--- src/rtl/mem_arb_pkg.sv ---
// Shared types for the two-master memory bus arbiter.
// Provides ORDER encodings, the master ID type and the command payload struct.
package mem_arb_pkg;

    localparam int unsigned ADDR_W  = 32;
    localparam int unsigned DATA_W  = 32;
    localparam int unsigned RDATA_W = 64;
    localparam int unsigned MASK_W  = 4;

    typedef enum logic [1:0] {
        ORDER_BYTE = 2'h0,
        ORDER_HALF = 2'h1,
        ORDER_WORD = 2'h2,
        ORDER_NONE = 2'h3
    } order_e;

    typedef logic master_id_t;

    localparam master_id_t ID_M0 = 1'b0;
    localparam master_id_t ID_M1 = 1'b1;

    typedef struct packed {
        order_e              order;
        logic [MASK_W-1:0]   mask;
        logic                rw;
        logic [ADDR_W-1:0]   addr;
        logic [DATA_W-1:0]   data;
    } cmd_t;

endpackage

--- src/rtl/mem_arb_id_fifo.sv ---
// In-order FIFO of master IDs for outstanding reads.
// Ports: iCLOCK/inRESET (sync active-low), i_push/i_push_id write side,
//        i_pop read side, o_head current head ID, o_full/o_empty status.
// Push and pop in the same cycle leave the occupancy unchanged.
import mem_arb_pkg::*;

module mem_arb_id_fifo #(
    parameter int unsigned P_DEPTH = 4,
    parameter int unsigned P_ID_W  = $clog2(P_DEPTH)
) (
    input  logic       iCLOCK,
    input  logic       inRESET,
    input  logic       i_push,
    input  master_id_t i_push_id,
    input  logic       i_pop,
    output master_id_t o_head,
    output logic       o_full,
    output logic       o_empty
);

    localparam int unsigned CNT_W = P_ID_W + 1;

    master_id_t         r_mem [P_DEPTH];
    logic [P_ID_W-1:0]  r_wr_ptr;
    logic [P_ID_W-1:0]  r_rd_ptr;
    logic [CNT_W-1:0]   r_count;

    // Pointers and occupancy; pointers wrap naturally since depth is a power of 2.
    always_ff @(posedge iCLOCK) begin
        if (!inRESET) begin
            r_wr_ptr <= '0;
            r_rd_ptr <= '0;
            r_count  <= '0;
        end else begin
            if (i_push) r_wr_ptr <= r_wr_ptr + P_ID_W'(1);
            if (i_pop)  r_rd_ptr <= r_rd_ptr + P_ID_W'(1);
            r_count <= r_count + CNT_W'(i_push) - CNT_W'(i_pop);
        end
    end

    // ID storage; contents are don't-care while empty.
    always_ff @(posedge iCLOCK) begin
        if (i_push) r_mem[r_wr_ptr] <= i_push_id;
    end

    assign o_head  = r_mem[r_rd_ptr];
    assign o_full  = (r_count == CNT_W'(P_DEPTH));
    assign o_empty = (r_count == '0);

endmodule

--- src/rtl/mem_bus_arbiter.sv ---
// Two-master arbiter for the shared core memory bus port.
// Ports: iCLOCK/inRESET (sync active-low); iM0_*/oM0_* and iM1_*/oM1_* master
//        command and return channels; oMEMORY_*/iMEMORY_* memory side;
//        oERR_ORPHAN sticky flag for a read return with nothing outstanding.
// Command path is a zero-latency mux of the granted master. Read returns are
// routed in order using an ID FIFO. All outputs are forced to 0 during reset.
// Build option: MEM_ARB_ROUND_ROBIN_EN selects round-robin grant instead of
// fixed priority (M0 over M1).
import mem_arb_pkg::*;

module mem_bus_arbiter #(
    parameter int unsigned P_OUTSTANDING = 4,
    parameter int unsigned P_ID_W        = $clog2(P_OUTSTANDING)
) (
    input  logic                iCLOCK,
    input  logic                inRESET,
    input  logic                iM0_REQ,
    output logic                oM0_LOCK,
    input  logic [1:0]          iM0_ORDER,
    input  logic [MASK_W-1:0]   iM0_MASK,
    input  logic                iM0_RW,
    input  logic [ADDR_W-1:0]   iM0_ADDR,
    input  logic [DATA_W-1:0]   iM0_DATA,
    output logic                oM0_VALID,
    input  logic                iM0_BUSY,
    output logic [RDATA_W-1:0]  oM0_DATA,
    input  logic                iM1_REQ,
    output logic                oM1_LOCK,
    input  logic [1:0]          iM1_ORDER,
    input  logic [MASK_W-1:0]   iM1_MASK,
    input  logic                iM1_RW,
    input  logic [ADDR_W-1:0]   iM1_ADDR,
    input  logic [DATA_W-1:0]   iM1_DATA,
    output logic                oM1_VALID,
    input  logic                iM1_BUSY,
    output logic [RDATA_W-1:0]  oM1_DATA,
    output logic                oMEMORY_REQ,
    input  logic                iMEMORY_LOCK,
    output logic [1:0]          oMEMORY_ORDER,
    output logic [MASK_W-1:0]   oMEMORY_MASK,
    output logic                oMEMORY_RW,
    output logic [ADDR_W-1:0]   oMEMORY_ADDR,
    output logic [DATA_W-1:0]   oMEMORY_DATA,
    input  logic                iMEMORY_VALID,
    output logic                oMEMORY_BUSY,
    input  logic [RDATA_W-1:0]  iMEMORY_DATA,
    output logic                oERR_ORPHAN
);

    logic       r_hold_vld;
    master_id_t r_hold_id;
    logic       r_err_orphan;
`ifdef MEM_ARB_ROUND_ROBIN_EN
    master_id_t r_rr_ptr;
`endif

    cmd_t       w_cmd0, w_cmd1, w_cmd, w_cmd_out;
    master_id_t w_sel;
    logic       w_req_gnt, w_blocked, w_mem_req, w_accept, w_push, w_pop;
    logic       w_fifo_full, w_fifo_empty, w_head_busy;
    master_id_t w_head;

    assign w_cmd0 = '{order: order_e'(iM0_ORDER), mask: iM0_MASK, rw: iM0_RW,
                      addr: iM0_ADDR, data: iM0_DATA};
    assign w_cmd1 = '{order: order_e'(iM1_ORDER), mask: iM1_MASK, rw: iM1_RW,
                      addr: iM1_ADDR, data: iM1_DATA};

    // Grant select: an active hold wins while its holder still requests.
    always_comb begin
        w_sel = ID_M0;
        if (r_hold_vld && ((r_hold_id == ID_M1) ? iM1_REQ : iM0_REQ))
            w_sel = r_hold_id;
`ifdef MEM_ARB_ROUND_ROBIN_EN
        else if (iM0_REQ && iM1_REQ)
            w_sel = r_rr_ptr;
`endif
        else if (!iM0_REQ && iM1_REQ)
            w_sel = ID_M1;
    end

    assign w_req_gnt = (w_sel == ID_M1) ? iM1_REQ : iM0_REQ;
    assign w_cmd     = (w_sel == ID_M1) ? w_cmd1 : w_cmd0;
    // Full is the registered occupancy, so a same-cycle pop never unblocks a read.
    assign w_blocked = !w_cmd.rw && w_fifo_full;
    assign w_mem_req = inRESET && w_req_gnt && !w_blocked;
    assign w_accept  = w_mem_req && !iMEMORY_LOCK;
    assign w_push    = w_accept && !w_cmd.rw;

    assign w_head_busy = (w_head == ID_M1) ? iM1_BUSY : iM0_BUSY;
    assign w_pop       = inRESET && iMEMORY_VALID && !w_fifo_empty && !w_head_busy;

    // Hold the grant across a memory stall; drops on accept or request withdrawal.
    always_ff @(posedge iCLOCK) begin
        if (!inRESET) begin
            r_hold_vld <= 1'b0;
            r_hold_id  <= ID_M0;
        end else begin
            r_hold_vld <= w_req_gnt && iMEMORY_LOCK;
            r_hold_id  <= w_sel;
        end
    end

`ifdef MEM_ARB_ROUND_ROBIN_EN
    // Round-robin pointer moves to the other master after every accept.
    always_ff @(posedge iCLOCK) begin
        if (!inRESET)      r_rr_ptr <= ID_M0;
        else if (w_accept) r_rr_ptr <= ~w_sel;
    end
`endif

    // Sticky orphan-return flag.
    always_ff @(posedge iCLOCK) begin
        if (!inRESET)                          r_err_orphan <= 1'b0;
        else if (iMEMORY_VALID && w_fifo_empty) r_err_orphan <= 1'b1;
    end

    mem_arb_id_fifo #(
        .P_DEPTH (P_OUTSTANDING),
        .P_ID_W  (P_ID_W)
    ) u_id_fifo (
        .iCLOCK    (iCLOCK),
        .inRESET   (inRESET),
        .i_push    (w_push),
        .i_push_id (w_sel),
        .i_pop     (w_pop),
        .o_head    (w_head),
        .o_full    (w_fifo_full),
        .o_empty   (w_fifo_empty)
    );

    assign w_cmd_out     = inRESET ? w_cmd : '0;
    assign oMEMORY_REQ   = w_mem_req;
    assign oMEMORY_ORDER = w_cmd_out.order;
    assign oMEMORY_MASK  = w_cmd_out.mask;
    assign oMEMORY_RW    = w_cmd_out.rw;
    assign oMEMORY_ADDR  = w_cmd_out.addr;
    assign oMEMORY_DATA  = w_cmd_out.data;

    assign oM0_LOCK = inRESET && iM0_REQ && ((w_sel != ID_M0) || iMEMORY_LOCK || w_blocked);
    assign oM1_LOCK = inRESET && iM1_REQ && ((w_sel != ID_M1) || iMEMORY_LOCK || w_blocked);

    assign oM0_VALID    = inRESET && iMEMORY_VALID && !w_fifo_empty && (w_head == ID_M0);
    assign oM1_VALID    = inRESET && iMEMORY_VALID && !w_fifo_empty && (w_head == ID_M1);
    assign oM0_DATA     = inRESET ? iMEMORY_DATA : '0;
    assign oM1_DATA     = inRESET ? iMEMORY_DATA : '0;
    assign oMEMORY_BUSY = inRESET && !w_fifo_empty && w_head_busy;
    assign oERR_ORPHAN  = r_err_orphan;

endmodule
--- config.mk ---
export PLATFORM = ihp-sg13g2
export DESIGN_NAME = mem_bus_arbiter
export DESIGN_NICKNAME = d
export VERILOG_FILES = /design/src/rtl/mem_arb_pkg.sv /design/src/rtl/mem_arb_id_fifo.sv /design/src/rtl/mem_bus_arbiter.sv
export SDC_FILE = /design/constraint.sdc
export NUM_CORES = 1
export LEC_CHECK = 0
export ABC_AREA = 1
export BUFFER_PORTS_ARGS = -buffer_cell sg13g2_buf_2
export CAP_MARGIN = 30
export CORE_MARGIN = 30
export CORE_UTILIZATION = 31
export CTS_BUF_LIST = sg13g2_buf_8 sg13g2_buf_16
export DETAILED_ROUTE_END_ITERATION = 10
export GPL_TIMING_DRIVEN = 0
export PLACE_DENSITY = 0.87
export SLEW_MARGIN = 20
export SYNTH_ARGS = -nofsm -noshare
export SYNTH_HDL_FRONTEND = slang
export SYNTH_SLANG_ARGS = --single-unit
--- constraint.sdc ---
create_clock -name iCLOCK -period 1.2 [get_ports iCLOCK]
set_input_delay 0.18 -clock iCLOCK [delete_from_list [all_inputs] [get_ports iCLOCK]]
set_output_delay 0.18 -clock iCLOCK [all_outputs]
set_load 0.01 [all_outputs]
=== Yosys cells after proc, flatten, opt, wreduce, memory -nomap -nowiden ===
Memories as Yosys holds them, arrays and structs flattened. A register that Yosys moved wholly into a read port is not among the register bits.
Cells that the tools add are included.

* Logic and storage cells: 57
* Bits in writable memories: 4
* Output and inout bits: 206
* Input port bits: 214
* Memories: 1
* Flip-flop bits (word level): 10

* Reduce and logical (&&, ||, !) cells: 31
* Add/subtract/negate cells: 4
* Equal/unequal tests: 1
* Mux-type cells: 12
* Bitwise logic cells: 2

{| class="wikitable"
|+ Memory list
! name !! words !! bits a word !! rd ports !! clocked after Yosys merged registers in !! write ports !! line !! source
|-
| u_id_fifo.r_mem || 4 || 1 || 1 || 1 || 1 || mem_arb_id_fifo.sv:23 || <nowiki>master_id_t r_mem [P_DEPTH];</nowiki>
|}

{| class="wikitable"
|+ Operator list
! operator !! number
|-
| 71-bit two-way mux || 2
|-
| 64-bit two-way mux || 1
|-
| 1-bit logical AND || 20
|-
| 1-bit two-way mux || 7
|-
| 1-bit logical NOT || 6
|-
| 2-bit by 1-bit adder with 2-bit output (second input constant) || 2
|-
| 1-bit logical OR || 4
|-
| 2-bit two-way mux || 2
|-
| 3-bit by 1-bit adder with 3-bit output || 1
|-
| 3-bit == test (second input constant) || 1
|-
| 3-bit logical NOT || 1
|-
| 3-bit by 1-bit subtractor with 3-bit output || 1
|-
| 1-bit inverter || 2
|}

=== Logic depth before layout (Yosys ltp) ===
Gate-level depths: netlist (run 1).

* Depth after elaboration: 13
* Gate-level depth with buffers: 13
* Mapped depth without buffers: 13

=== By module ===
From an unflattened synthesis (run 1), not the netlist that was laid out.

* Cell total of the unflattened synthesis: 540
* Area total of the unflattened synthesis: 4,815.4 um^2

{| class="wikitable"
|+ By module, submodules not included
! module !! cells an instance !! area each (um^2) !! times used !! sequential area each (um^2)
|-
| mem_bus_arbiter || 471 || 3,690.5 || 1 || 147.0
|-
| mem_arb_id_fifo || 69 || 1,124.9 || 1 || 636.9
|}

=== Worst setup path after synthesis (run 1) ===
Ideal clock, no wire load.

* Path kind: reg2reg
* Start: reg u_id_fifo.r_count[1]
* End: reg u_id_fifo.r_count[2]
* Library setup time: 0.118 ns
* Stages on the path, launching flop included: 13
* Clock period less this slack: 1.136 ns
* Path buffers: 0
* Required time: 1.082 ns
* Path slack: 0.064 ns
* Arrival time: 1.018 ns
* Cells stage by stage: dfrbpq_1 > inv_1 > nand3_1 > nand2_1 > nor2b_2 > nand3_1 > inv_2 > nand2_2 > xnor2_1 > nand2_2 > nand2_2 > nand2_1 > nor2b_2

* Cells in the longest elaborated chain, start to end: 8
* Elaborated cells between the ends (all ways): 12
* Classes of those cells: 2 x add/sub; 1 x eq/ne; 9 x reduce/logical

{| class="wikitable"
|+ RTL lines
! element !! line !! source
|-
| start: declaration || mem_arb_id_fifo.sv:26 || <nowiki>logic [CNT_W-1:0] r_count;</nowiki>
|-
| start signal: assignment || mem_arb_id_fifo.sv:37 || <nowiki>r_count <= r_count + CNT_W'(i_push) - CNT_W'(i_pop);</nowiki>
|-
| 3-bit == test || mem_arb_id_fifo.sv:47 || <nowiki>assign o_full = (r_count == CNT_W'(P_DEPTH));</nowiki>
|-
| 1-bit logical AND || mem_bus_arbiter.sv:84 || <nowiki>assign w_blocked = !w_cmd.rw && w_fifo_full;</nowiki>
|-
| 1-bit logical NOT || mem_bus_arbiter.sv:85 || <nowiki>assign w_mem_req = inRESET && w_req_gnt && !w_blocked;</nowiki>
|-
| 1-bit logical AND || mem_bus_arbiter.sv:85 ||
|-
| 1-bit logical AND || mem_bus_arbiter.sv:86 || <nowiki>assign w_accept = w_mem_req && !iMEMORY_LOCK;</nowiki>
|-
| 1-bit logical AND || mem_bus_arbiter.sv:87 || <nowiki>assign w_push = w_accept && !w_cmd.rw;</nowiki>
|-
| 3-bit by 1-bit adder with 3-bit output || mem_arb_id_fifo.sv:37 ||
|-
| 3-bit by 1-bit subtractor with 3-bit output (*) || mem_arb_id_fifo.sv:37 ||
|}

Every way passes the cells marked *; elsewhere a longest branch is shown, timed or not.
A chain may end at the register's enable or synchronous reset.

=== Final worst setup path (run 1) ===
* Start: reg r_hold_vld
* End: out oMEMORY_DATA[16]

* Cells in the longest elaborated chain, start to end: 4

{| class="wikitable"
|+ RTL lines
! element !! line !! source
|-
| start: declaration || mem_bus_arbiter.sv:50 || <nowiki>logic r_hold_vld;</nowiki>
|-
| start signal: assignment || mem_bus_arbiter.sv:98 || <nowiki>r_hold_vld <= w_req_gnt && iMEMORY_LOCK;</nowiki>
|-
| 1-bit logical AND || mem_bus_arbiter.sv:71 || <nowiki>if (r_hold_vld && ((r_hold_id == ID_M1) ? iM1_REQ : iM0_REQ))</nowiki>
|-
| 1-bit two-way mux || mem_bus_arbiter.sv:71 ||
|-
| 71-bit two-way mux || mem_bus_arbiter.sv:82 || <nowiki>assign w_cmd = (w_sel == ID_M1) ? w_cmd1 : w_cmd0;</nowiki>
|-
| 71-bit two-way mux || mem_bus_arbiter.sv:131 || <nowiki>assign w_cmd_out = inRESET ? w_cmd : '0;</nowiki>
|-
| end: declaration || mem_bus_arbiter.sv:43 || <nowiki>output logic [DATA_W-1:0] oMEMORY_DATA,</nowiki>
|}

Every way passes these cells.

==> results of run 1 <==
cell families (layout without fill, tap and decap cells):
| kind of cell | after synthesis | after routing |
|---|---|---|
| buf+inv | 247 | 723 |
| compound gates | 154 | 154 |
| simple gates | 131 | 131 |
| flops | 16 | 16 |
| xor+xnor | 2 | 2 |
| other cells | 1 | 16 |
per-layer routing:
| layer | part of all wire | vias up | GRT usage | routed length [um] |
|---|---|---|---|---|
| Metal3 | 0.44 | 234 | 0.193 | 14800 |
| Metal5 | 0.0068 | - | 0.00321 | 232 |
| Metal1 | - | 2571 | - | - |
| Metal2 | 0.49 | 2323 | 0.291 | 16600 |
| Metal4 | 0.069 | 10 | 0.0107 | 2330 |
final cells by class:
class	count	area, sq um
timing repair buffer	473	4990
fill	764	4430
multi-input combinational	287	2660
buffer	94	1050
inverter	151	827
sequential	16	789
clock buffer	5	118
tie	16	116
cells in the mapped netlist, drive strengths merged:
master,number
o21ai,75
buf,96
inv,151
nor3,6
and3,1
dfrbpq,16
a21oi,79
nor2,9
nand2,100
xnor2,2
nand2b,1
nand4,1
nand3,8
tiehi,1
nor2b,5
power breakdown:
| group | internal, mW | total, mW | switching [mW] |
|---|---|---|---|
| clock | 0.306 | 0.449 | 0.143 |
| combinational | 0.773 | 1.47 | 0.698 |
| sequential | 0.777 | 0.793 | 0.0161 |
| total | 1.86 | 2.71 | 0.857 |
per-stage QoR:
| stage | hold WS [ns] | total power [mW] | area, sq um | cells |
|---|---|---|---|---|
| floorplan | 0.268 | 1.27 | 4910 | 566 |
| CTS | 0.224 | 2.56 | 9810 | 1031 |
| global route | 0.244 | 2.85 | 10600 | 1042 |
| finish | 0.240 | 2.71 | 10600 | 1042 |
| global placement | 0.278 | 1.92 | 8700 | 984 |
| detailed placement | 0.284 | 1.97 | 8930 | 1016 |
worst paths after layout:
path | to | slack, ns | depth (start not counted)
setup / recovery | oMEMORY_DATA[16] | -0.1 | 10
hold / removal | oERR_ORPHAN | 0.24 | 3
setup reg to reg | u_id_fifo.r_count[2] | -0.07 | 12
hold reg to reg | u_id_fifo.r_mem[2] | 0.29 | 2
tightest hold or removal path, cell delays in order:
cell and delay, ns:
buf_2 0.06, nand2b_1 0.04, a21oi_1 0.05
cells in the final DEF, fill, tap and decap left out:
master | netlist | layout
nor2b_2 | 2 | 2
buf_16 | 0 | 20
a21oi_2 | 1 | 27
nand3_1 | 8 | 8
and3_1 | 1 | 1
buf_8 | 1 | 28
tiehi | 1 | 16
dfrbpq_2 | 0 | 3
nor2b_1 | 3 | 3
buf_4 | 0 | 4
nor2_2 | 1 | 2
buf_2 | 0 | 421
nand2b_1 | 1 | 1
nor3_2 | 0 | 1
nor3_1 | 6 | 5
a21oi_1 | 78 | 52
nor2_1 | 8 | 7
buf_1 | 95 | 99
inv_1 | 149 | 148
nand2_2 | 9 | 18
xnor2_1 | 2 | 2
o21ai_1 | 75 | 75
nand2_1 | 91 | 82
dfrbpq_1 | 16 | 13
inv_2 | 2 | 3
nand4_1 | 1 | 1
repair_timing:
item | in CTS | in global routing
gates resized for setup | 98 | 79
setup endpoints to repair | 174 | 143
pin swaps | 10 | 27
setup buffers | 10 | 13
==> summary.txt, run 1 <==
STA
  – Max Fclk: 772 MHz
  – Final worst-path setup slack: -0.0953 ns
  – Pins over their fanout limit: 0
  – Fraction of the cycle the final worst path needs: 1.08
  – Worst Clk Skew: 0.00213 ns
  – Hold violation count in the final report: 0
  – Final-report setup violation count: 70
  – Relative max-transition margin: 0.929
  – Setup repair after global routing missed its margin: yes
  – Pin slew with the least headroom to its limit: 0.178 ns
  – Final count of pins violating max slew: 0
  – Post-Route Setup TNS: -3.56 ns
  – Clock period minus worst slack: 1.30 ns

Placement
  – Setup Slack @ Placement: -0.324 ns
  – Number of buffers inserted by port buffering: 418
  – Weighted congestion reported at the end of routability-driven placement: 0.686
  – Final HPWL DP: 29900 um

Detailed routing
  – Average via count per standard cell: 4.93
  – Routed wire length: 34000 um
  – Antenna-violating nets left: 0
  – DRC violations left: 0
  – Starting DRT DRC Count: 284
  – Total via count in the routed design: 5138
  – Pre-Repair DR Iteration Count: 5
  – Routed wire length per instance: 32.6 um

Status
  – Violations in the final reports: setup timing
  – Run status: complete, but fails checks

Die
  – Number of tap cells inserted: 0
  – Die outline height: 184 um
  – Standard-cell rows: 32
  – Horiz. Die Dim: 184 um
  – Boundary Pins: 420
  – Core Box Area: 0.0150 sq mm
  – Starting utilization of the core area: 0.320
  – Die area: 0.0340 sq mm

Worst setup path
  – Gate family responsible for the most delay along the worst path: buffers and inverters
  – Slowest CP cell: dfrbpq_2
  – Arr. time, crit path: 1.12 ns
  – Critical path cell sequence: nand2_2, nand2_2, nand2_2, buf_8, buf_16, buf_16, buf_2, o21ai_1, a21oi_1, buf_2
  – CP Data Required Time: 1.02 ns
  – Critical path type: reg2out
  – Sort of element at the end of the critical path: output port
  – CP max stage delay: 0.18 ns
  – Launching instance or port of the critical path: r_hold_vld
  – Worst setup SP type: flop
  – Buffers & Inverters on Critical Path: 5
  – Biggest fanout along the worst timing path: 8
  – Critical path's most frequent cell: nand2_2

Clock tree
  – Quantity of hold-fixing buffers added after cts: 0
  – H-tree lvl count: 2
  – Max clock buf depth: 2
  – Count of clock tree sinks: 16
  – CTS tree: built
  – Worst skew pair latency: 0.14 ns
  – Root Driver: buf_8
  – Clock-pin slew of the registers on the worst-case setup and hold paths: 0.02 ns
  – Inserted Clock Buffers: 5

Layout
  – Final net count: 1258
  – Fraction of final layout cells with drive strength greater than 1: 0.508
  – Ant diodes: 0
  – Layout Utilization: 0.704
  – Layout-stage area growth over the synthesis result: 120%

Yosys
  – Unique masters post-synth: 21
  – Top post-synthesis cells by area: inv_1, dfrbpq_1, a21oi_1, buf_1, o21ai_1
  – Dominant combinational cell family by area after synthesis: buffers and inverters
  – Post-synthesis sequential area ratio: 0.163
  – Count of yosys warnings during synthesis: 1
  – Share of synthesized area spent on multiplexers: 0
  – Synthesized flop and latch total: 16
  – Post-synthesis cell area: 0.00480 sq mm
  – Simple-Gate Fraction of Synth Area: 0.217
  – Biggest area consumer among synthesized cells: inv_1
  – Compound-Gate Fraction of Synth Area: 0.292
  – Portion of synthesized cell area occupied by the leading cell type: 0.169
  – Gate count of the mapped netlist: 551
  – Synthesized-area fraction occupied by xor and xnor cells: 0.00605
  – Avg Cell Area, Syn: 8.71 sq um

Global route
  – Overflow left after global routing: 0
  – Overall global routing resource usage: 0.122
  – Vias in the first global route: 4674
  – Pin count of the biggest net entering global routing: 9
  – Initial antenna violation count: 0
  – Wire length of the first global-routing pass: 42700 um

Worst hold path
  – Type of the worst min-delay path: in2reg
  – Startpoint of the most critical hold path: iMEMORY_VALID

Pwr
  – Worst vdd ir: 6040 uV
  – Total power per unit cell area: 257 mW/mm^2
  – Total leakage power: 385 nW

Flow run
  – Number of max-cap violations: 0
(Power assumes the default switching activity.)
==> run 2: changes to the inputs <==
--- a/config.mk
+++ b/config.mk
@@ -9,12 +9,13 @@
 export BUFFER_PORTS_ARGS = -buffer_cell sg13g2_buf_2
 export CAP_MARGIN = 30
 export CORE_MARGIN = 30
-export CORE_UTILIZATION = 31
+export CORE_UTILIZATION = 35
 export CTS_BUF_LIST = sg13g2_buf_8 sg13g2_buf_16
 export DETAILED_ROUTE_END_ITERATION = 10
 export GPL_TIMING_DRIVEN = 0
-export PLACE_DENSITY = 0.87
+export PLACE_DENSITY = 0.92
 export SLEW_MARGIN = 20
 export SYNTH_ARGS = -nofsm -noshare
 export SYNTH_HDL_FRONTEND = slang
+export SYNTH_HIERARCHICAL = 1
 export SYNTH_SLANG_ARGS = --single-unit
==> constraint.sdc (replaced) <==
create_clock -name iCLOCK -period 1.4 [get_ports iCLOCK]
set_input_delay 0.21 -clock iCLOCK [delete_from_list [all_inputs] [get_ports iCLOCK]]
set_output_delay 0.21 -clock iCLOCK [all_outputs]
set_load 0.1 [all_outputs]
==> run 2 against run 1 <==
  * The run still ends with setup timing unresolved
  * Critical path depth down 1
  * Wire length up 22%
  * Synthesized area up 0.30%
  * Cell count down 2.1%
  * Combinational power up 82%
  * First-iteration DRC count up 130%
  * Clock skew about the same
  * Die area down 7.6%
  * Register-to-register slack better by 0.14 ns
  * Sequential power down 14%
  * Synthesized cell count down 2.0%
  * Critical path type is now in2out
==> summary.txt, run 2 <==
Placement
  – Number of buffers inserted by port buffering: 419
  – Weighted congestion reported at the end of routability-driven placement: 0.675
  – Final HPWL DP: 29000 um
  – Setup Slack @ Placement: -0.492 ns

Worst setup path
  – CP Data Required Time: 1.19 ns
  – Critical path type: in2out
  – Worst setup SP type: primary input
  – Worst-case reg-to-reg path depth: 11
  – Flop-to-flop setup slack: 0.07 ns
  – Biggest fanout along the worst timing path: 8
  – Arr. time, crit path: 1.23 ns
  – Reg2Reg Capture Point: u_id_fifo/r_count[2]
  – Sort of element at the end of the critical path: output port

STA
  – Setup repair after global routing missed its margin: yes
  – Post-Route Setup TNS: -0.109 ns
  – Final worst-path setup slack: -0.0394 ns
  – Final-report setup violation count: 8
  – Relative max-transition margin: 0.905
  – Fraction of the cycle the final worst path needs: 1.03
  – Pin slew with the least headroom to its limit: 0.239 ns
  – Final count of pins violating max slew: 0
  – Hold violation count in the final report: 0
  – Pins over their fanout limit: 0
  – Max Fclk: 695 MHz
  – Clock period minus worst slack: 1.44 ns
  – Worst Clk Skew: 0.00182 ns

Pwr
  – Worst vdd ir: 7250 uV
  – Total power per unit cell area: 322 mW/mm^2
  – Post-route total power: 3.74 mW
  – Total leakage power: 281 nW

Clock tree
  – Count of clock tree sinks: 16
  – Max clock buf depth: 2
  – CTS tree: built
  – Inserted Clock Buffers: 5
  – Root Driver: buf_8
  – H-tree lvl count: 2
  – Quantity of hold-fixing buffers added after cts: 0
  – Clock-pin slew of the registers on the worst-case setup and hold paths: 0.02 ns
  – Worst skew pair latency: 0.14 ns

Die
  – Starting utilization of the core area: 0.364
  – Horiz. Die Dim: 177 um
  – Core Box Area: 0.0132 sq mm
  – Die area: 0.0314 sq mm
  – Standard-cell rows: 30
  – Number of tap cells inserted: 0
  – Boundary Pins: 420
  – Die outline height: 177 um

Yosys
  – Main synth FF type: dfrbpq_1
  – Unique masters post-synth: 25
  – Biggest area consumer among synthesized cells: inv_1
  – Most frequent cell after synthesis: inv_1
  – Portion of synthesized cell area occupied by the leading cell type: 0.166
  – Synthesized flop and latch total: 16
  – Leading cell types by count after synthesis: inv_1, nand2_1, a21oi_1, buf_1, o21ai_1
  – Avg Cell Area, Syn: 8.92 sq um
  – Gate count of the mapped netlist: 540
  – Post-synthesis cell area: 0.00482 sq mm
  – Count of yosys warnings during synthesis: 4
  – Top post-synthesis cells by area: inv_1, dfrbpq_1, a21oi_1, o21ai_1, nand2_1
  – Post-synthesis sequential area ratio: 0.163

Layout
  – Ant diodes: 0
  – Layout-stage area growth over the synthesis result: 141%
  – Fraction of final layout cells with drive strength greater than 1: 0.607
  – Final net count: 1236
  – Most used cells in the layout excluding fill and tap cells: buf_2, inv_1, buf_8
  – Most common cell after layout, fill and taps aside: buf_2

Detailed routing
  – Pre-Repair DR Iteration Count: 4
  – Total via count in the routed design: 6033
  – Starting DRT DRC Count: 650
  – Antenna-violating nets left: 0
  – DRC violations left: 0
  – Routed wire length: 41500 um
  – Routed wire length per instance: 40.7 um
  – Average via count per standard cell: 5.91

Flow run
  – Number of max-cap violations: 0

Global route
  – Initial antenna violation count: 0
  – Wire length of the first global-routing pass: 49900 um
  – Vias in the first global route: 5312
  – Pin count of the biggest net entering global routing: 9
  – Overall global routing resource usage: 0.153
  – Overflow left after global routing: 0

Worst hold path
  – Type of the worst min-delay path: in2reg
  – Startpoint of the most critical hold path: iMEMORY_LOCK
  – Worst hold path stage count: 3
  – Worst Hold End: r_hold_vld

Status
  – Violations in the final reports: setup timing
  – Run status: complete, but fails checks
run 2: cell types whose count changed in the layout (fill, tap and decap cells not counted), sizes merged, moves of 2 or more:
cell / delta
buf: -11
inv: -3
nand2: -12
nand3: -3
o21ai: +2
run 2: how the worst max path moves through the flow:
| stage | slack [ns] | end | cells past startpoint | from |
|---|---|---|---|---|
| after floorplan | 0.007 | oMEMORY_ADDR[0] | 6 | iM0_REQ |
| after global placement | -0.13 | u_id_fifo/r_count[2] | 10 | inRESET |
| after detailed placement | -0.49 | oMEMORY_ADDR[3] | 11 | iM0_REQ |
| after CTS | -0.02 | oMEMORY_ADDR[3] | 11 | r_hold_vld |
| after global routing | -0.09 | oM1_DATA[47] | 9 | inRESET |
| final | -0.04 | oM1_DATA[47] | 9 | inRESET |
run 2: timing repair:
item / CTS / global route
setup endpoints to repair: 179 / 175
pin swaps: 11 / 20
resized for setup: 263 / 102
setup buffers: 2 / 10
run 2: critical path: stages:
cell and delay (ns):
buf_2 0.10, buf_2 0.11, buf_4 0.12, buf_1 0.11, buf_4 0.14, nand2_1 0.10
inv_1 0.12, buf_2 0.12, buf_8 0.11
run 2: per-layer routing:
layer | up-vias | wire length (um) | global-route usage
Metal1 | 2520 | - | -
Metal2 | 2923 | 18400 | 0.364
Metal3 | 570 | 17900 | 0.236
Metal4 | 20 | 5030 | 0.0279
Metal5 | - | 97 | 0.000900
run 2: kinds of logic after synthesis:
kind of cell,count (synthesis),synth area share
XOR/XNOR,3,0.00904
AND/OR/NAND/NOR,118,0.194
other,2,0.00301
AO/OA/AOI/OAI,158,0.298
buffers and inverters,243,0.333
flip-flops,16,0.163
run 2: final cells by class:
class	count	area (sq um)
fill	388	1610
clock buffer	5	118
sequential	16	787
inverter	148	816
timing repair buffer	462	5990
buffer	94	1030
multi-input combinational	279	2760
tie	16	116
run 2: through the flow:
stage	std cells	utilization	instance area, sq um	hold WS (ns)
floorplan	554	-	5040	0.268
global placement	973	0.668	8840	0.274
detailed placement	1004	0.685	9070	0.291
CTS	1011	0.814	10800	0.257
global route	1020	0.878	11600	0.265
finish	1020	0.878	11600	0.263
run 2: power by group:
group / switching, mW / internal (mW)
sequential: 0.0184 / 0.666
clock: 0.124 / 0.262
combinational: 1.81 / 0.857
total: 1.96 / 1.78
==> run 3: changes to the inputs <==
--- a/config.mk
+++ b/config.mk
@@ -12,10 +12,10 @@
 export CORE_UTILIZATION = 35
 export CTS_BUF_LIST = sg13g2_buf_8 sg13g2_buf_16
 export DETAILED_ROUTE_END_ITERATION = 10
-export GPL_TIMING_DRIVEN = 0
 export PLACE_DENSITY = 0.92
 export SLEW_MARGIN = 20
 export SYNTH_ARGS = -nofsm -noshare
 export SYNTH_HDL_FRONTEND = slang
 export SYNTH_HIERARCHICAL = 1
 export SYNTH_SLANG_ARGS = --single-unit
+export TNS_END_PERCENT = 1
==> run 3 against run 2 <==
  * The flow now stops in detailed placement
  * Synthesized cell count unchanged
  * Synthesized area unchanged
==> summary.txt, run 3 <==
Yosys
  – Most frequent cell after synthesis: inv_1
  – Count of yosys warnings during synthesis: 4
  – Post-synthesis sequential area ratio: 0.163
  – Portion of synthesized cell area occupied by the leading cell type: 0.166
  – Synthesized flop and latch total: 16
  – Top post-synthesis cells by area: inv_1, dfrbpq_1, a21oi_1, o21ai_1, nand2_1
  – Gate count of the mapped netlist: 540
  – Biggest area consumer among synthesized cells: inv_1
  – Post-synthesis cell area: 0.00482 sq mm
  – Avg Cell Area, Syn: 8.92 sq um
  – Leading cell types by count after synthesis: inv_1, nand2_1, a21oi_1, buf_1, o21ai_1
  – Main synth FF type: dfrbpq_1
  – Unique masters post-synth: 25

Status
  – First logged error message: [ERROR DPL-0038] Utilization greater than 100%, impossible to legalize
  – Last step reached: detailed placement
  – Run status: stopped before the end

Die
  – Boundary Pins: 420
  – Horiz. Die Dim: 177 um
  – Die outline height: 177 um
  – Starting utilization of the core area: 0.364
  – Standard-cell rows: 30

Placement
  – Number of buffers inserted by port buffering: 419
  – Weighted congestion reported at the end of routability-driven placement: 0.685
## run 3: cell counts after synthesis
Identical to the previous run, type by type.
## run 3: metrics by stage
stage	instances	setup TNS (ns)	setup WS (ns)	hold WS (ns)
after floorplan	554	-4.79	-0.0787	0.268
after global placement	943	0	0.101	0.273
## run 3: cell families after synthesis
kind of cell              Yosys count  synth area share
AOI/OAI and AO/OA                 158             0.298
xor gates and xnor gates            3           0.00904
buffers and inverters             243             0.333
DFF                                16             0.163
other                               2           0.00301
and+or+nand+nor                   118             0.194
==> run 4: changes to the inputs <==
--- a/config.mk
+++ b/config.mk
@@ -9,10 +9,9 @@
 export BUFFER_PORTS_ARGS = -buffer_cell sg13g2_buf_2
 export CAP_MARGIN = 30
 export CORE_MARGIN = 30
-export CORE_UTILIZATION = 35
-export CTS_BUF_LIST = sg13g2_buf_8 sg13g2_buf_16
+export CORE_UTILIZATION = 28
 export DETAILED_ROUTE_END_ITERATION = 10
-export PLACE_DENSITY = 0.92
+export PLACE_DENSITY_LB_ADDON = 0.15
 export SLEW_MARGIN = 20
 export SYNTH_ARGS = -nofsm -noshare
 export SYNTH_HDL_FRONTEND = slang
==> run 4 against run 3 <==
  * The flow now finishes, with violations (setup timing)
==> summary.txt, run 4 (synthesized netlist as in run 2, its figures left out) <==
Placement
  – Instance area after placement: 0.0157 sq mm
  – Number of buffers inserted by port buffering: 419
  – Weighted congestion reported at the end of routability-driven placement: 0.711
  – DP Cell Count: 956
  – Final HPWL DP: 40600 um
  – Setup Slack @ Placement: -0.138 ns

Layout
  – Ant diodes: 0
  – Fraction of final layout cells with drive strength greater than 1: 0.575
  – Layout Utilization: 0.972
  – Most used cells in the layout excluding fill and tap cells: buf_2, buf_16, inv_1
  – Final standard cell count with taps included and fillers excluded: 966
  – Final net count: 1182
  – Most common cell after layout, fill and taps aside: buf_2
  – Layout-stage area growth over the synthesis result: 239%
  – Final standard cell area without fillers: 0.0163 sq mm

Clock tree
  – Inserted Clock Buffers: 5
  – CTS tree: built
  – Clock-pin slew of the registers on the worst-case setup and hold paths: 0.04 ns
  – H-tree lvl count: 2
  – Worst skew pair latency: 0.19 ns
  – Max clock buf depth: 2
  – Root Driver: buf_4
  – Count of clock tree sinks: 16

Status
  – Run status: complete, but fails checks
  – Violations in the final reports: setup timing

STA
  – Fraction of the cycle the final worst path needs: 1.15
  – Max Fclk: 623 MHz
  – Pins over their fanout limit: 0
  – Clock period minus worst slack: 1.61 ns
  – Final-report setup violation count: 78
  – Worst hold slack across all endpoints: 0.226 ns
  – Worst Clk Skew: 0.00325 ns
  – Pin slew with the least headroom to its limit: 0.323 ns
  – Hold violation count in the final report: 0
  – Final worst-path setup slack: -0.205 ns
  – Setup repair after global routing missed its margin: yes
  – Relative max-transition margin: 0.871
  – Final count of pins violating max slew: 0

Detailed routing
  – DRC violations left: 0
  – Total via count in the routed design: 6299
  – Average via count per standard cell: 6.52
  – Wire length on Metal4: 7450 um
  – Wire length on Metal2: 22800 um
  – Routed wire length: 52600 um
  – Antenna-violating nets left: 0
  – Routed wire length per instance: 54.4 um
  – Pre-Repair DR Iteration Count: 5
  – Wire length on Metal3: 22100 um
  – Starting DRT DRC Count: 775

Pwr
  – Fraction of power consumed by the clock network: 0.055
  – Logic pwr share: 0.792
  – Switching part of the total power: 0.482
  – Worst vdd ir: 2680 uV
  – Total power per unit cell area: 275 mW/mm^2
  – Total leakage power: 407 nW
  – Reported net switching power: 2.16 mW
  – P_int: 2.32 mW
  – Share of power burned in registers: 0.153

Die
  – Standard-cell rows: 34
  – Boundary Pins: 420
  – Starting utilization of the core area: 0.287
  – Horiz. Die Dim: 191 um
  – Number of tap cells inserted: 0
  – Die area: 0.0365 sq mm
  – Core Box Area: 0.0168 sq mm
  – Die outline height: 191 um

Worst hold path
  – Worst hold path stage count: 3
  – Startpoint of the most critical hold path: iMEMORY_LOCK
  – Type of the worst min-delay path: in2reg
  – Worst Hold End: r_hold_vld

Global route
  – Initial antenna violation count: 0
  – Vias in the first global route: 5323
  – Pin count of the biggest net entering global routing: 9
  – Overflow left after global routing: 0
  – Wire length of the first global-routing pass: 59300 um
  – Overall global routing resource usage: 0.162

Worst setup path
  – Reg2Reg Capture Point: u_id_fifo/r_mem[1]
  – CP Data Required Time: 1.44 ns
  – Sort of element at the end of the critical path: flop
  – Worst setup SP type: flop
  – Critical path type: reg2reg
  – Arr. time, crit path: 1.65 ns
  – Flop-to-flop setup slack: -0.21 ns
  – Biggest fanout along the worst timing path: 4
  – RR Startpoint: r_hold_vld
  – Worst-case reg-to-reg path depth: 10

Flow run
  – Number of max-cap violations: 0
[run 4: worst max-delay path by stage]
stage / start / end / slack (ns) / cells past startpoint
CTS: r_hold_id / oMEMORY_DATA[7] / -0.05 / 9
finish: r_hold_vld / u_id_fifo/r_mem[1] / -0.21 / 10
global placement: flop / u_id_fifo/r_count[2] / 0.07 / 12
detailed placement: flop / u_id_fifo/r_count[2] / -0.14 / 12
floorplan: inRESET / oM1_DATA[22] / -0.08 / 5
global route: r_hold_vld / u_id_fifo/r_mem[3] / -0.25 / 10
[run 4: routing by layer]
| metal | track usage | vias to the layer above | share of wire |
|---|---|---|---|
| Metal1 | - | 2412 | - |
| Metal2 | 0.393 | 3138 | 0.43 |
| Metal3 | 0.247 | 729 | 0.42 |
| Metal4 | 0.0239 | 20 | 0.14 |
| Metal5 | 0.00135 | - | 0.0033 |
[run 4: power groups by stage]
| stage | Clock, mW | Combinational [mW] | Sequential, mW |
|---|---|---|---|
| after CTS | 0.238 | 3.40 | 0.680 |
| after global placement | 0 | 3.26 | 0.683 |
| after global routing | 0.271 | 3.61 | 0.688 |
| final | 0.247 | 3.56 | 0.686 |
| after detailed placement | 0 | 3.36 | 0.686 |
| after floorplan | 0 | 1.50 | 0.694 |
[run 4: layout make-up]
cell class                      instances  area (sq um)
Fill cell                             188           464
Sequential cell                        16           789
Tie cell                               16           116
Multi-Input combinational cell        279          2810
Inverter                              148           824
Clock buffer                            5          72.6
Timing Repair Buffer                  502         11700
[run 4: repair_timing]
| item | 4_1_cts | 5_1_grt |
|---|---|---|
| hold buffers | 0 | 0 |
| endpoints found under the hold margin | 0 | 0 |
| setup buffers | 2 | 3 |
| setup endpoints to repair | 60 | 89 |
| gates resized for setup | 51 | 60 |
| pin swaps | 7 | 12 |
| gates cloned | 0 | 0 |
[run 4: metrics by stage]
stage          total power, mW  TNS, ns
5_1_grt                   4.57    -9.72
3_5_place_dp              4.04   -0.290
2_1_floorplan             2.20    -4.79
6_report                  4.49    -5.30
4_1_cts                   4.32   -0.617
3_3_place_gp              3.94        0
[run 4: critical path, stage by stage, from the launching register on]
cell and delay [ns]:
dfrbpq_1 0.20, nand2_2 0.07, nand2_2 0.05, nand3_1 0.15, nand3_1 0.20, nand2_2 0.11, nor2_1 0.16, nand2_1 0.10
inv_1 0.09, nand2_1 0.16, o21ai_1 0.16
